<file path="config.mk">
export PLATFORM = ihp-sg13g2
export DESIGN_NAME = transp_light_ctrl
export DESIGN_NICKNAME = d
export VERILOG_FILES = /design/src/rtl/transp_light_ctrl.sv
export SDC_FILE = /design/constraint.sdc
export NUM_CORES = 1
export LEC_CHECK = 0
export BUFFER_PORTS_ARGS = -buffer_cell sg13g2_buf_1
export CAP_MARGIN = 5
export CORE_MARGIN = 22
export CORE_UTILIZATION = 64
export CTS_CLUSTER_SIZE = 6
export DETAILED_ROUTE_END_ITERATION = 6
export GPL_ROUTABILITY_DRIVEN = 0
export GPL_TIMING_DRIVEN = 0
export PLACE_DENSITY = 0.87
export SLEW_MARGIN = 20
export SYNTH_ARGS = -nofsm -noshare
export SYNTH_HDL_FRONTEND = slang
export SYNTH_SLANG_ARGS = --single-unit
</file>
<file path="constraint.sdc">
create_clock -name clk -period 2.6 [get_ports clk]
set_clock_uncertainty 0.1 [all_clocks]
set_input_delay 0.78 -clock clk [delete_from_list [all_inputs] [get_ports clk]]
set_output_delay 0.78 -clock clk [all_outputs]
set_load 0.01 [all_outputs]
</file>
<file path="src/rtl/transp_light_ctrl.sv">
// Two-road traffic-light controller with all-red clearance, latched pedestrian
// walk phase, south-north car sensor hold and flashing-yellow night mode.
module transp_light_ctrl #(
  parameter int CLK_DIV   = 50000000,
  parameter int GREEN_EW  = 30,
  parameter int GREEN_NS  = 20,
  parameter int YELLOW_T  = 3,
  parameter int ALL_RED_T = 1,
  parameter int PED_T     = 10,
  parameter int CNT_W     = 8
) (
  input  logic             clk,
  input  logic             rst,
  input  logic             night_mode,
  input  logic             ped_req,
  input  logic             car_ns,
  output logic [1:0]       e_west,
  output logic [1:0]       s_north,
  output logic             ped_walk,
  output logic [CNT_W-1:0] remain,
  output logic             ped_pend
);

  localparam int PW = (CLK_DIV > 1) ? $clog2(CLK_DIV) : 1;

  localparam logic [1:0] L_RED = 2'b00;
  localparam logic [1:0] L_GRN = 2'b01;
  localparam logic [1:0] L_YEL = 2'b10;
  localparam logic [1:0] L_OFF = 2'b11;

  typedef enum logic [2:0] {
    AR_A, AR_B, EW_G, EW_Y, NS_G, NS_Y, PED_WALK, FLASH
  } state_t;

  state_t           state_q, state_d;
  logic [PW-1:0]    pcnt_q, pcnt_d;
  logic [CNT_W-1:0] remain_q, remain_d;
  logic             flash_q, flash_d;
  logic             ped_pend_q, ped_pend_d;
  logic [1:0]       e_west_q, e_west_d;
  logic [1:0]       s_north_q, s_north_d;
  logic             ped_walk_q, ped_walk_d;
  logic             tick;
  logic             ped_clr;

  function automatic logic [CNT_W-1:0] ld(input int dur);
    return CNT_W'(dur - 1);
  endfunction

  // With CLK_DIV=1 the counter never leaves 0, so every cycle is a tick.
  always_comb begin
    tick   = (pcnt_q == PW'(CLK_DIV - 1));
    pcnt_d = tick ? '0 : pcnt_q + 1'b1;
  end

  always_comb begin
    state_d  = state_q;
    remain_d = remain_q;
    flash_d  = flash_q;
    ped_clr  = 1'b0;
    if (tick) begin
      if (state_q == FLASH) begin
        flash_d = ~flash_q;
        if (!night_mode) begin
          state_d  = AR_B;
          remain_d = ld(ALL_RED_T);
        end
      end else if (remain_q != '0) begin
        remain_d = remain_q - 1'b1;
      end else begin
        case (state_q)
          AR_B: begin
            if (night_mode) begin
              state_d  = FLASH;
              remain_d = '0;
              flash_d  = 1'b1;
            end else if (ped_pend_q) begin
              state_d  = PED_WALK;
              remain_d = ld(PED_T);
              ped_clr  = 1'b1;
            end else begin
              state_d  = EW_G;
              remain_d = ld(GREEN_EW);
            end
          end
          // East-west green is the rest state: it holds at remain=0 until
          // someone else needs the intersection.
          EW_G: begin
            if (car_ns || ped_pend_q || night_mode) begin
              state_d  = EW_Y;
              remain_d = ld(YELLOW_T);
            end
          end
          EW_Y:     begin state_d = AR_A; remain_d = ld(ALL_RED_T); end
          AR_A:     begin state_d = NS_G; remain_d = ld(GREEN_NS);  end
          NS_G:     begin state_d = NS_Y; remain_d = ld(YELLOW_T);  end
          NS_Y:     begin state_d = AR_B; remain_d = ld(ALL_RED_T); end
          PED_WALK: begin state_d = EW_G; remain_d = ld(GREEN_EW);  end
          default:  begin state_d = AR_B; remain_d = ld(ALL_RED_T); end
        endcase
      end
    end
    // A new press in the same cycle as service must not be lost.
    ped_pend_d = ped_req | (ped_pend_q & ~ped_clr);
  end

  // Lamps are decoded from the next state so the registered outputs line up
  // with the registered state.
  always_comb begin
    e_west_d   = L_RED;
    s_north_d  = L_RED;
    ped_walk_d = 1'b0;
    case (state_d)
      EW_G:     e_west_d   = L_GRN;
      EW_Y:     e_west_d   = L_YEL;
      NS_G:     s_north_d  = L_GRN;
      NS_Y:     s_north_d  = L_YEL;
      PED_WALK: ped_walk_d = 1'b1;
      FLASH: begin
        e_west_d  = flash_d ? L_YEL : L_OFF;
        s_north_d = flash_d ? L_YEL : L_OFF;
      end
      default: ;
    endcase
  end

  always_ff @(posedge clk or negedge rst) begin
    if (!rst) begin
      state_q    <= AR_B;
      pcnt_q     <= '0;
      remain_q   <= ld(ALL_RED_T);
      flash_q    <= 1'b0;
      ped_pend_q <= 1'b0;
      e_west_q   <= L_RED;
      s_north_q  <= L_RED;
      ped_walk_q <= 1'b0;
    end else begin
      state_q    <= state_d;
      pcnt_q     <= pcnt_d;
      remain_q   <= remain_d;
      flash_q    <= flash_d;
      ped_pend_q <= ped_pend_d;
      e_west_q   <= e_west_d;
      s_north_q  <= s_north_d;
      ped_walk_q <= ped_walk_d;
    end
  end

  assign e_west   = e_west_q;
  assign s_north  = s_north_q;
  assign ped_walk = ped_walk_q;
  assign remain   = remain_q;
  assign ped_pend = ped_pend_q;

endmodule
</file>
<file path="ihp-sg13g2_excerpts/config.mk">
# From ihp-sg13g2/config.mk (excerpt)
# The design's config.mk overrides what is set with ?=.
export DONT_USE_CELLS += \
sg13g2_lgcp_1 \
sg13g2_sighold \
sg13g2_slgcp_1 \
sg13g2_dfrbp_2
export IO_PLACER_V ?= Metal2
export IO_PLACER_H ?= Metal3
export CORE_MARGIN ?= 17.5
export PLACE_DENSITY ?= 0.65
export MIN_ROUTING_LAYER    ?= Metal2
export MAX_ROUTING_LAYER    ?= Metal5
</file>
<file path="ihp-sg13g2_excerpts/tech.lef">
# From ihp-sg13g2/lef/sg13g2_tech.lef (excerpt)
LAYER Metal2
  TYPE ROUTING ;
  DIRECTION VERTICAL ;
  PITCH 0.48 ;
  WIDTH 0.20 ;
END Metal2
LAYER Metal3
  TYPE ROUTING ;
  DIRECTION HORIZONTAL ;
  PITCH 0.42 ;
  WIDTH 0.20 ;
END Metal3
LAYER Metal4
  TYPE ROUTING ;
  DIRECTION VERTICAL ;
  PITCH 0.48 ;
  WIDTH 0.20 ;
END Metal4
LAYER Metal5
  TYPE ROUTING ;
  DIRECTION HORIZONTAL ;
  PITCH 0.42 ;
  WIDTH 0.20 ;
END Metal5
# From ihp-sg13g2/lef/sg13g2_stdcell.lef (excerpt)
SITE CoreSite
  CLASS CORE ;
  SIZE 0.48 BY 3.78 ;
END CoreSite
</file>
<file path="ihp-sg13g2_excerpts/setRC.tcl">
# From ihp-sg13g2/setRC.tcl (excerpt)
# kohm/um and pF/um, for estimates until the routed wires are extracted.
set_layer_rc -layer Metal2 -resistance 2.53519E-03 -capacitance 1.69121E-04
set_layer_rc -layer Metal3 -resistance 1.54329E-03 -capacitance 1.82832E-04
set_layer_rc -layer Metal4 -resistance 6.31424E-04 -capacitance 1.66454E-04
set_layer_rc -layer Metal5 -resistance 6.84051E-04 -capacitance 8.57431E-05
set_wire_rc -signal -resistance 2.07259E-03 -capacitance 1.73072E-04
set_wire_rc -clock -resistance 2.48603E-03 -capacitance 1.44812E-04
</file>
<file path="ihp-sg13g2_excerpts/cells.lib">
/* An excerpt, not the whole library; the values are those that the flow read. Cells: for some kinds
   of gate, the type with the most total area after synthesis of the first run. Some cells of the
   worst setup path after synthesis of the first run are included. Delay tables are given for some
   arcs of that path. Everything else is left out. */
/* ihp-sg13g2/lib/sg13g2_stdcell_typ_1p20V_25C.lib */
library (sg13g2_stdcell_typ_1p20V_25C) {
  delay_model : table_lookup;
  capacitive_load_unit (1,pf);
  leakage_power_unit : "1pW";
  time_unit : "1ns";
  voltage_unit : "1V";
  nom_temperature : 25;
  nom_voltage : 1.2;
  operating_conditions (sg13g2_stdcell_typ_1p20V_25C) {
    process : 1;
    temperature : 25;
    voltage : 1.2;
  }
  lu_table_template (TIMING_DELAY_7x7ds1) {
    variable_1 : input_net_transition;
    variable_2 : total_output_net_capacitance;
  }
  cell (sg13g2_and4_1) {
    area : 14.5152;
    pin (X) {
      direction : "output";
      function : "(A*B*C*D)";
      max_capacitance : 0.3;
      timing () {
        related_pin : "B";
        timing_sense : positive_unate;
        timing_type : combinational;
        cell_rise (TIMING_DELAY_7x7ds1) {
          index_1 ("0.0186, 0.0966, 0.174, 0.3294, 0.6408, 1.263, 2.5074");
          index_2 ("0.001, 0.0234, 0.039, 0.0648, 0.108, 0.18, 0.3");
          values ( \
            "0.127583, 0.210797, 0.255763, 0.328406, 0.44857, 0.647727, 0.979931", \
            "0.157046, 0.240545, 0.285983, 0.35858, 0.478557, 0.678141, 1.0117", \
            "0.18056, 0.26552, 0.311143, 0.383898, 0.504006, 0.703886, 1.036", \
            "0.217087, 0.304998, 0.350972, 0.42413, 0.544678, 0.744496, 1.07682", \
            "0.270831, 0.3647, 0.411112, 0.48413, 0.604255, 0.804193, 1.13718", \
            "0.345623, 0.453648, 0.501508, 0.574126, 0.69408, 0.894551, 1.22651", \
            "0.453219, 0.583462, 0.636456, 0.712449, 0.833553, 1.03429, 1.36555" \
          );
        }
      }
    }
    pin (A) {
      direction : "input";
      capacitance : 0.00236977;
      rise_capacitance : 0.0023564;
      fall_capacitance : 0.00238314;
    }
    pin (B) {
      direction : "input";
      capacitance : 0.00249579;
      rise_capacitance : 0.00253026;
      fall_capacitance : 0.00246131;
    }
    pin (C) {
      direction : "input";
      capacitance : 0.00249119;
      rise_capacitance : 0.00253497;
      fall_capacitance : 0.00244741;
    }
    pin (D) {
      direction : "input";
      capacitance : 0.00249915;
      rise_capacitance : 0.00255237;
      fall_capacitance : 0.00244592;
    }
  }
  cell (sg13g2_dfrbpq_1) {
    area : 48.9888;
    cell_leakage_power : 510.516;
    pin (Q) {
      direction : "output";
      function : "IQ";
      max_capacitance : 0.3;
    }
    pin (CLK) {
      direction : "input";
      capacitance : 0.00276968;
      rise_capacitance : 0.00296935;
      fall_capacitance : 0.00253673;
    }
    pin (D) {
      direction : "input";
      capacitance : 0.00141962;
      rise_capacitance : 0.00140953;
      fall_capacitance : 0.00142972;
    }
    pin (RESET_B) {
      direction : "input";
      capacitance : 0.00508666;
      rise_capacitance : 0.00509659;
      fall_capacitance : 0.00507838;
    }
    ff (IQ,IQN) {
      clear : "RESET_B'";
      clocked_on : "CLK";
      next_state : "D";
    }
  }
  cell (sg13g2_nand2b_1) {
    area : 9.072;
    pin (Y) {
      direction : "output";
      function : "!(!A_N*B)";
      max_capacitance : 0.3;
      timing () {
        related_pin : "B";
        timing_sense : negative_unate;
        timing_type : combinational;
        cell_rise (TIMING_DELAY_7x7ds1) {
          index_1 ("0.0186, 0.0966, 0.174, 0.3294, 0.6408, 1.263, 2.5074");
          index_2 ("0.001, 0.0234, 0.039, 0.0648, 0.108, 0.18, 0.3");
          values ( \
            "0.0261567, 0.0904872, 0.133911, 0.205497, 0.325273, 0.524883, 0.85685", \
            "0.0523392, 0.133828, 0.178331, 0.250164, 0.369948, 0.569893, 0.901993", \
            "0.0661732, 0.168479, 0.217948, 0.292339, 0.412477, 0.611799, 0.94405", \
            "0.0846568, 0.222798, 0.284512, 0.370442, 0.498059, 0.700032, 1.03219", \
            "0.107456, 0.302077, 0.38495, 0.496777, 0.649932, 0.870633, 1.21111", \
            "0.133244, 0.404969, 0.52356, 0.674861, 0.878904, 1.1514, 1.53669", \
            "0.157814, 0.532113, 0.700797, 0.920418, 1.20266, 1.57268, 2.06406" \
          );
        }
      }
    }
    pin (A_N) {
      direction : "input";
      capacitance : 0.00224218;
      rise_capacitance : 0.0022721;
      fall_capacitance : 0.00221226;
    }
    pin (B) {
      direction : "input";
      capacitance : 0.00302537;
      rise_capacitance : 0.00314371;
      fall_capacitance : 0.00290704;
    }
  }
  cell (sg13g2_nor2_1) {
    area : 7.2576;
    cell_leakage_power : 82.9235;
    pin (Y) {
      direction : "output";
      function : "!(A+B)";
      max_capacitance : 0.3;
    }
    pin (A) {
      direction : "input";
      capacitance : 0.00304068;
      rise_capacitance : 0.00301218;
      fall_capacitance : 0.00306918;
    }
    pin (B) {
      direction : "input";
      capacitance : 0.00291906;
      rise_capacitance : 0.00299277;
      fall_capacitance : 0.00284534;
    }
  }
  cell (sg13g2_o21ai_1) {
    area : 9.072;
    cell_leakage_power : 126.64;
    pin (Y) {
      direction : "output";
      function : "!((A1+A2)*B1)";
      max_capacitance : 0.3;
      timing () {
        related_pin : "A1";
        timing_sense : negative_unate;
        timing_type : combinational;
        cell_fall (TIMING_DELAY_7x7ds1) {
          index_1 ("0.0186, 0.0966, 0.174, 0.3294, 0.6408, 1.263, 2.5074");
          index_2 ("0.001, 0.0234, 0.039, 0.0648, 0.108, 0.18, 0.3");
          values ( \
            "0.0463427, 0.141384, 0.206096, 0.312835, 0.491527, 0.788969, 1.28459", \
            "0.0732122, 0.176555, 0.241735, 0.348663, 0.527427, 0.824863, 1.32033", \
            "0.089886, 0.206298, 0.274053, 0.382101, 0.560917, 0.858647, 1.35448", \
            "0.11147, 0.254549, 0.329951, 0.444608, 0.626838, 0.925009, 1.42063", \
            "0.137592, 0.328458, 0.419869, 0.550991, 0.749079, 1.05726, 1.55546", \
            "0.166737, 0.433131, 0.552685, 0.716619, 0.949946, 1.29328, 1.81636", \
            "0.199399, 0.565233, 0.732938, 0.954609, 1.25187, 1.66783, 2.264" \
          );
        }
      }
    }
    pin (A1) {
      direction : "input";
      capacitance : 0.00337155;
      rise_capacitance : 0.00346418;
      fall_capacitance : 0.00327892;
    }
    pin (A2) {
      direction : "input";
      capacitance : 0.0033406;
      rise_capacitance : 0.00352754;
      fall_capacitance : 0.00315366;
    }
    pin (B1) {
      direction : "input";
      capacitance : 0.00320963;
      rise_capacitance : 0.00329962;
      fall_capacitance : 0.00311964;
    }
  }
  cell (sg13g2_xnor2_1) {
    area : 14.5152;
    cell_leakage_power : 194.767;
    pin (Y) {
      direction : "output";
      function : "!(A^B)";
      max_capacitance : 0.3;
    }
    pin (A) {
      direction : "input";
      capacitance : 0.00562179;
      rise_capacitance : 0.00565498;
      fall_capacitance : 0.0055886;
    }
    pin (B) {
      direction : "input";
      capacitance : 0.00508831;
      rise_capacitance : 0.00510961;
      fall_capacitance : 0.00506701;
    }
  }
}
</file>
The excerpt's cells in the synthesized netlist of the first run
Cells by type: dfrbpq_1 (number 44, area of all instances 2155.5 sq um); xnor2_1 (number 17, area of all instances 246.8 sq um); nor2_1 (number 25, area of all instances 181.4 sq um); o21ai_1 (number 18, area of all instances 163.3 sq um); and4_1 (number 6, area of all instances 87.1 sq um); nand2b_1 (number 8, area of all instances 72.6 sq um); types not in the excerpt (27) (number 127, area of all instances 1306.3 sq um); total (number 245, area of all instances 4212.9 sq um).

Slew, load and delay along the worst setup path after synthesis of the first run
No wires, ideal clock.

Path kind: input -> register. Arrival at the input port: 0.7800 ns.

Arcs: nand2b_1 (timing arc B to Y, transitions fall to rise, input transition 0.0000 ns, fanout 1, load capacitance 0.0025 pF, arc delay 0.0240 ns); and4_1 (timing arc B to X, transitions rise to rise, input transition 0.0266 ns, fanout 1, load capacitance 0.0031 pF, arc delay 0.1385 ns); nand4_1 (timing arc D to Y, transitions rise to fall, input transition 0.0426 ns, fanout 2, load capacitance 0.0055 pF, arc delay 0.1271 ns); a22oi_1 (timing arc A2 to Y, transitions fall to rise, input transition 0.1316 ns, fanout 5, load capacitance 0.0121 pF, arc delay 0.1687 ns); nand2b_2 (timing arc A_N to Y, transitions rise to rise, input transition 0.1406 ns, fanout 3, load capacitance 0.0098 pF, arc delay 0.1359 ns); o21ai_1 (timing arc A1 to Y, transitions rise to fall, input transition 0.0475 ns, fanout 1, load capacitance 0.0014 pF, arc delay 0.0582 ns).

Arrival time: 1.4324 ns. Data required time: 2.3778 ns. Slack: 0.9454 ns.

==> results of run 1 <==
==> worst max-delay path, cell delays in order (launching register included) <==
cell      delay (ns)
dfrbpq_1        0.25
nand4_1         0.24
nor2_1          0.31
nand3_1         0.19
nor3_2          0.29
nand4_1         0.18
o21ai_1         0.06
==> worst paths after layout <==
| check | depth (start not counted) | startpoint | slack [ns] | end |
|---|---|---|---|---|
| worst max register to register | 6 | pcnt_q[0] | 0.85 | remain[0] |
| max in group asynchronous | 4 | rst | 1.11 | pcnt_q[22] |
| worst max-delay path | 6 | pcnt_q[0] | 0.85 | remain[0] |
| worst min-delay path | 1 | pcnt_q[6] | 0.19 | pcnt_q[6] |
| worst min register to register | 1 | pcnt_q[6] | 0.19 | pcnt_q[6] |
| min in group asynchronous | 3 | rst | 0.97 | state_q[1] |
==> power breakdown <==
group          switching, mW  total (mW)  internal, mW
Clock                  0.149       0.281         0.132
Sequential          0.000697       0.898         0.897
Combinational         0.0183      0.0255       0.00721
Total                  0.168        1.20          1.04
==> layout make-up <==
class	count	area [um2]	share of cell area (%)
Sequential cell	44	2160	47.0
Clock inverter	4	21.8	0.475
Clock buffer	9	131	2.85
Timing Repair Buffer	30	218	4.75
Buffer	8	76.2	1.66
Inverter	12	67.1	1.46
Multi-Input combinational cell	181	1910	41.8
==> through the flow <==
step | power (mW) | instance area [um2] | setup slack [ns] | cells
3_3_place_gp | 0.932 | 4340 | 0.466 | 263
6_report | 1.20 | 4580 | 0.854 | 288
5_1_grt | 1.24 | 4580 | 0.715 | 288
4_1_cts | 1.21 | 4580 | 0.841 | 288
3_5_place_dp | 0.935 | 4430 | 0.656 | 275
2_1_floorplan | 0.920 | 4210 | 0.945 | 245
==> placed cells by master (no fill, tap or decap), types with 7 or more instances in the layout <==
cell	instances
xor2_1	7
xnor2_1	17
nand2_1	18
buf_1	36
nor3_1	9
inv_1	15
dfrbpq_1	44
o21ai_1	18
nand3_1	15
nand2b_1	8
a21oi_1	7
nand4_1	7
nor2_1	25
buf_4	9
and2_1	8
==> state kept, by name (all words and copies together), names as in the netlist <==
signal / count
ped_walk: 1
e_west: 2
ped_pend: 1
pcnt_q: 26
s_north: 2
flash_q: 1
state_q: 3
remain: 8
==> cell families (layout without fill, tap and decap cells) <==
group,after synthesis,count (layout),synth area share [%]
AND/OR/NAND/NOR,120,120,27.8
buffers and inverters,20,63,3.40
multiplexers,2,2,0.861
AO/OA/AOI/OAI,35,35,8.48
XOR/XNOR,24,24,8.27
flip-flops,44,44,51.2
==> layer usage <==
layer   part of all wire [%]  wire length [um]  vias up  GRT usage, %
Metal1                     -                 -      982             -
Metal2                    57              3770      821          17.2
Metal5                  0.30                20        -             0
Metal3                    39              2560       58          8.44
Metal4                   3.9               257        4             0
==> out/results.tsv, run 1 <==
stage	metric	value	unit
run_status	status	finished, final reports clean	
clock_tree	# resized after CTS	0	
synth	share of the synthesized area in the top cell type	51.2	%
sta	Final Max Tran Viols	0	
drt	DRT Wirelength	6600	um
global_routing	all-layer global routing usage	6.11	%
place	post-DP HPWL	5020	um
sta	worst slew pin tran	0.347	ns
sta	RSZ-0062 raised after global routing	no	
flow_run	number of max-cap violations	0	
drt	Antenna Nets Post-Route	0	
global_routing	number of global-route vias before repair	1756	
layout	Inserted Diodes	0	
clock_tree	Skew-Pair Late Insertion Delay	0.23	ns
worst_setup_path	largest fanout on the critical path	8	
drt	Vias/cell	6.48	
layout	Final Util	71.6	%
synth	Area contributors post-synth	dfrbpq_1 51%, xnor2_1 5.9%, nor2_1 4.3%, o21ai_1 3.9%, nand3_1 3.2%	
clock_tree	Root Driver	buf_4	
global_routing	largest net degree at the start of global routing	9	
layout	area delta synth->final	8.79	%
clock_tree	htree depth	3	
clock_tree	CTS tree	done	
floorplanning	Initial Utilization	65.8	%
floorplanning	Die Ht	125	um
drt	DR vias	1865	
synth	sequential cell area fraction in the yosys report	51.2	%
clock_tree	cts-stage hold buffer count	0	
synth	Mapped Area	4210	um2
floorplanning	die footprint	15700	um2
clock_tree	clk slew on worst S/H paths	0.05	ns
clock_tree	total CTS buffers	9	
drt	detailed-route DRC error count	0	
sta	Final Setup Violations	0	
layout	# nets final	291	
sta	slew margin rel.	86.2	%
sta	final hold slack	0.193	ns
clock_tree	CTS Sinks	44	
floorplanning	Site Rows	21	
worst_setup_path	CP Class	reg2reg	
synth	Yosys cell types	33	
sta	setup TNS	0	ns
synth	Syn. warnings	1	
sta	fmax	573	MHz
drt	drt wl/cell	22.9	um
sta	max-fanout violation count	0	
layout	number of fill cells in the layout	288	
synth	most frequent cells after synthesis	44 x dfrbpq_1, 25 x nor2_1, 18 x nand2_1, 18 x o21ai_1, 17 x xnor2_1	
synth	post-synth top area cell	dfrbpq_1	
synth	Mapped Nets	250	
clock_tree	Post-CTS Setup Repair Bufs	0	
power	worst vdd ir	2370	uV
drt	initial DRC count	138	
layout	fraction of layout instances using a drive strength above 1	6.94	%
drt	drt pass-1 iters	5	
synth	ys flop type	dfrbpq_1	
worst_setup_path	critical path startpoint category	flip-flop	
sta	Tmin final	1.75	ns
clock_tree	Clock Path Buffers	2	
worst_setup_path	CP Capture Type	flip-flop	
power	LEAKAGE	137	nW
global_routing	first-pass GRT wire length	10700	um
synth	syn_area_per_cell	17.2	um2
place	PortBufs	18	
synth	Post-Syn Instances	245	
global_routing	total gr overflow	0	
power	pwr/cell area	263	nW/um2
global_routing	initial antenna violation count	0	
worst_hold_path	Hold Crit Class	reg2reg	
floorplanning	I/O pins	19	
worst_setup_path	Critical Path AT	1.75	ns
synth	count leader, synth	dfrbpq_1	
sta	Hold Violations, Final	0	
floorplanning	tap cells	0	
synth	number of synthesized register bits	44	
floorplanning	Die W	125	um
floorplanning	Core Region	6400	um2
sta	part of the cycle the worst path needs	67.2	%
worst_setup_path	CP required	2.60	ns
Note: power is estimated with default switching activity, not from simulation.
==> inputs of run 2 (changes only) <==
- CORE_UTILIZATION: 64 -> 59
- PLACE_DENSITY: 0.87 -> 0.81
- clock period: 2.6 -> 1.64 ns (I/O delays scaled with it)
==> run 2 against run 1 <==
Against the previous run:
- hold slack better by 0.0017 ns
- sequential share of layout area is 1.3 points lower
- register-to-register slack worse by 0.81 ns
- non-clock buffer count is 16 higher
- flip-flop and latch count stayed put
- maximum frequency is 9.7% higher
- sequential power is 58% higher
- die area is 5.4% higher
- first-iteration DRC count is 8.0% lower
- cell count is 5.6% higher
- core utilization is 4.0 points lower
- global-route usage is 0.29 points lower
- critical path type unchanged
- critical endpoint unchanged
==> out/results.tsv, run 2 (synthesized netlist as in run 1, its figures left out) <==
stage	metric	value	unit
run_status	status	finished, final reports clean	
global_routing	initial antenna violation count	0	
power	pwr/cell area	404	nW/um2
place	post-DP HPWL	4820	um
sta	max-fanout violation count	0	
sta	Final Max Tran Viols	0	
drt	Metal4 WL post-DR	294	um
layout	Inserted Diodes	0	
worst_setup_path	Slowest-stage cell, CP	or4_1	
place	PortBufs	18	
layout	post-route design area	4720	um2
drt	Metal3 routed WL	2730	um
worst_setup_path	CP delay by family, top	simple AND/OR/NAND/NOR gates	
worst_setup_path	r2r worst-path depth	8	
clock_tree	clk slew on worst S/H paths	0.04	ns
floorplanning	Die Ht	129	um
drt	Antenna Nets Post-Route	0	
power	worst vdd ir	3600	uV
clock_tree	Root Driver	buf_4	
worst_setup_path	CP required	1.64	ns
layout	# nets final	307	
flow_run	number of max-cap violations	0	
worst_setup_path	CP Class	reg2reg	
drt	drt pass-1 iters	4	
drt	initial DRC count	127	
drt	drt wl/cell	21.8	um
power	switch share	13.7	%
worst_setup_path	Critical Path AT	1.59	ns
floorplanning	die footprint	16500	um2
worst_setup_path	Critical path buffers and inverters	2	
worst_setup_path	CP Capture Type	flip-flop	
floorplanning	I/O pins	19	
drt	DR vias	1883	
layout	fraction of layout instances using a drive strength above 1	10.5	%
global_routing	largest net degree at the start of global routing	9	
global_routing	number of global-route vias before repair	1854	
place	pre-CTS WS	-0.0965	ns
clock_tree	Clock Path Buffers	2	
global_routing	total gr overflow	0	
worst_setup_path	crit path cell chain	or4_1, nor4_2, buf_2, nand3_1, nor3_2, buf_2, nand4_1, o21ai_1	
floorplanning	Initial Utilization	60.3	%
power	Power, Total	1.91	mW
sta	fmax	628	MHz
drt	DRT Wirelength	6620	um
power	sequential fraction of design power	74.7	%
power	P_sw	261	uW
floorplanning	Core Region	6990	um2
power	LEAKAGE	161	nW
worst_setup_path	cell mode on critical path	buf_2	
global_routing	all-layer global routing usage	5.82	%
layout	max reg flops	26	
layout	commonest non-fill, non-tap cells in the layout	46 x buf_1, 42 x dfrbpq_1, 24 x nor2_1	
sta	Hold Violations, Final	0	
worst_setup_path	largest fanout on the critical path	8	
power	part of the power in combinational logic	2.3	%
worst_setup_path	critical path startpoint category	flip-flop	
global_routing	first-pass GRT wire length	10800	um
floorplanning	tap cells	0	
sta	Final WS setup	0.0479	ns
clock_tree	htree depth	3	
worst_setup_path	Critical Path Max Stage Delay	0.24	ns
place	Placed Area	4420	um2
layout	most common cell after layout, fill and taps aside	buf_1	
worst_hold_path	Hold Crit Depth	1	
sta	Final Setup Violations	0	
worst_hold_path	Hold Crit Class	reg2reg	
floorplanning	Die W	129	um
drt	detailed-route DRC error count	0	
floorplanning	Site Rows	22	
sta	Tmin final	1.59	ns
drt	Vias/cell	6.19	
worst_setup_path	critical path depth	8	
power	Clk pwr share	23.0	%
clock_tree	CTS tree	done	
layout	Reg with most FFs	pcnt_q	
sta	slew margin rel.	88.2	%
power	Internal	1.65	mW
clock_tree	CTS Sinks	44	
sta	part of the cycle the worst path needs	97.1	%
clock_tree	Skew-Pair Late Insertion Delay	0.23	ns
clock_tree	total CTS buffers	9	
layout	area delta synth->final	12.1	%
sta	worst slew pin tran	0.295	ns
drt	Metal2 WL	3600	um
-- run 2: routing by layer --
metal | vias up | share of wire (%) | GRT usage [%]
Metal5 | - | 0 | 0
Metal4 | 0 | 4.4 | 0
Metal3 | 58 | 41 | 8.47
Metal2 | 816 | 54 | 15.8
Metal1 | 1009 | - | -
-- run 2: repair_timing --
action | 4_1_cts | 5_1_grt
gates resized for setup | 1 | 6
gates cloned | 0 | 0
pin swaps | 6 | 6
setup buffers | 8 | 10
endpoints found under the setup margin | 12 | 19
hold buffers | 0 | 0
-- run 2: path summary, 6_finish.rpt --
check | startpoint | end | slack [ns]
worst max-delay path | pcnt_q[11] | remain[0] | 0.05
worst min-delay path | pcnt_q[6] | pcnt_q[6] | 0.19
worst max register to register | pcnt_q[11] | remain[0] | 0.05
worst min register to register | pcnt_q[6] | pcnt_q[6] | 0.19
max in group asynchronous | rst | pcnt_q[20] | 0.37
min in group asynchronous | rst | remain[1] | 0.51
-- run 2: layout make-up --
type | count | area [um2]
inverter | 12 | 67.1
buffer | 7 | 68.9
clock buffer | 9 | 131
fill | 342 | 2260
timing repair buffer | 47 | 352
clock inverter | 4 | 21.8
sequential | 44 | 2160
multi-input combinational | 181 | 1930
-- run 2: worst reg2reg max path: cells and delay by family (launching register included) --
kind	cells	stage delay, ns
buf+inv	2	0.27
flops	1	0.21
compound gates	1	0.06
simple gates	5	0.82
-- run 2: per-stage QoR --
stage               hold WS, ns  setup TNS, ns  std cells  utilization [%]
finish                    0.195              0        304             67.6
global route              0.204        -0.0772        304             67.6
CTS                       0.195              0        294             66.3
detailed placement        0.184         -0.676        274             63.3
global placement          0.181          -9.81        263             62.2
floorplan                 0.169              0        245                -
-- run 2: power by group through the flow --
stage	Combinational (mW)	Sequential, mW	Clock, mW
finish	0.0431	1.42	0.439
global route	0.0484	1.42	0.484
detailed placement	0.0398	1.44	0
floorplan	0.0145	1.44	0
global placement	0.0343	1.44	0
CTS	0.0410	1.42	0.449
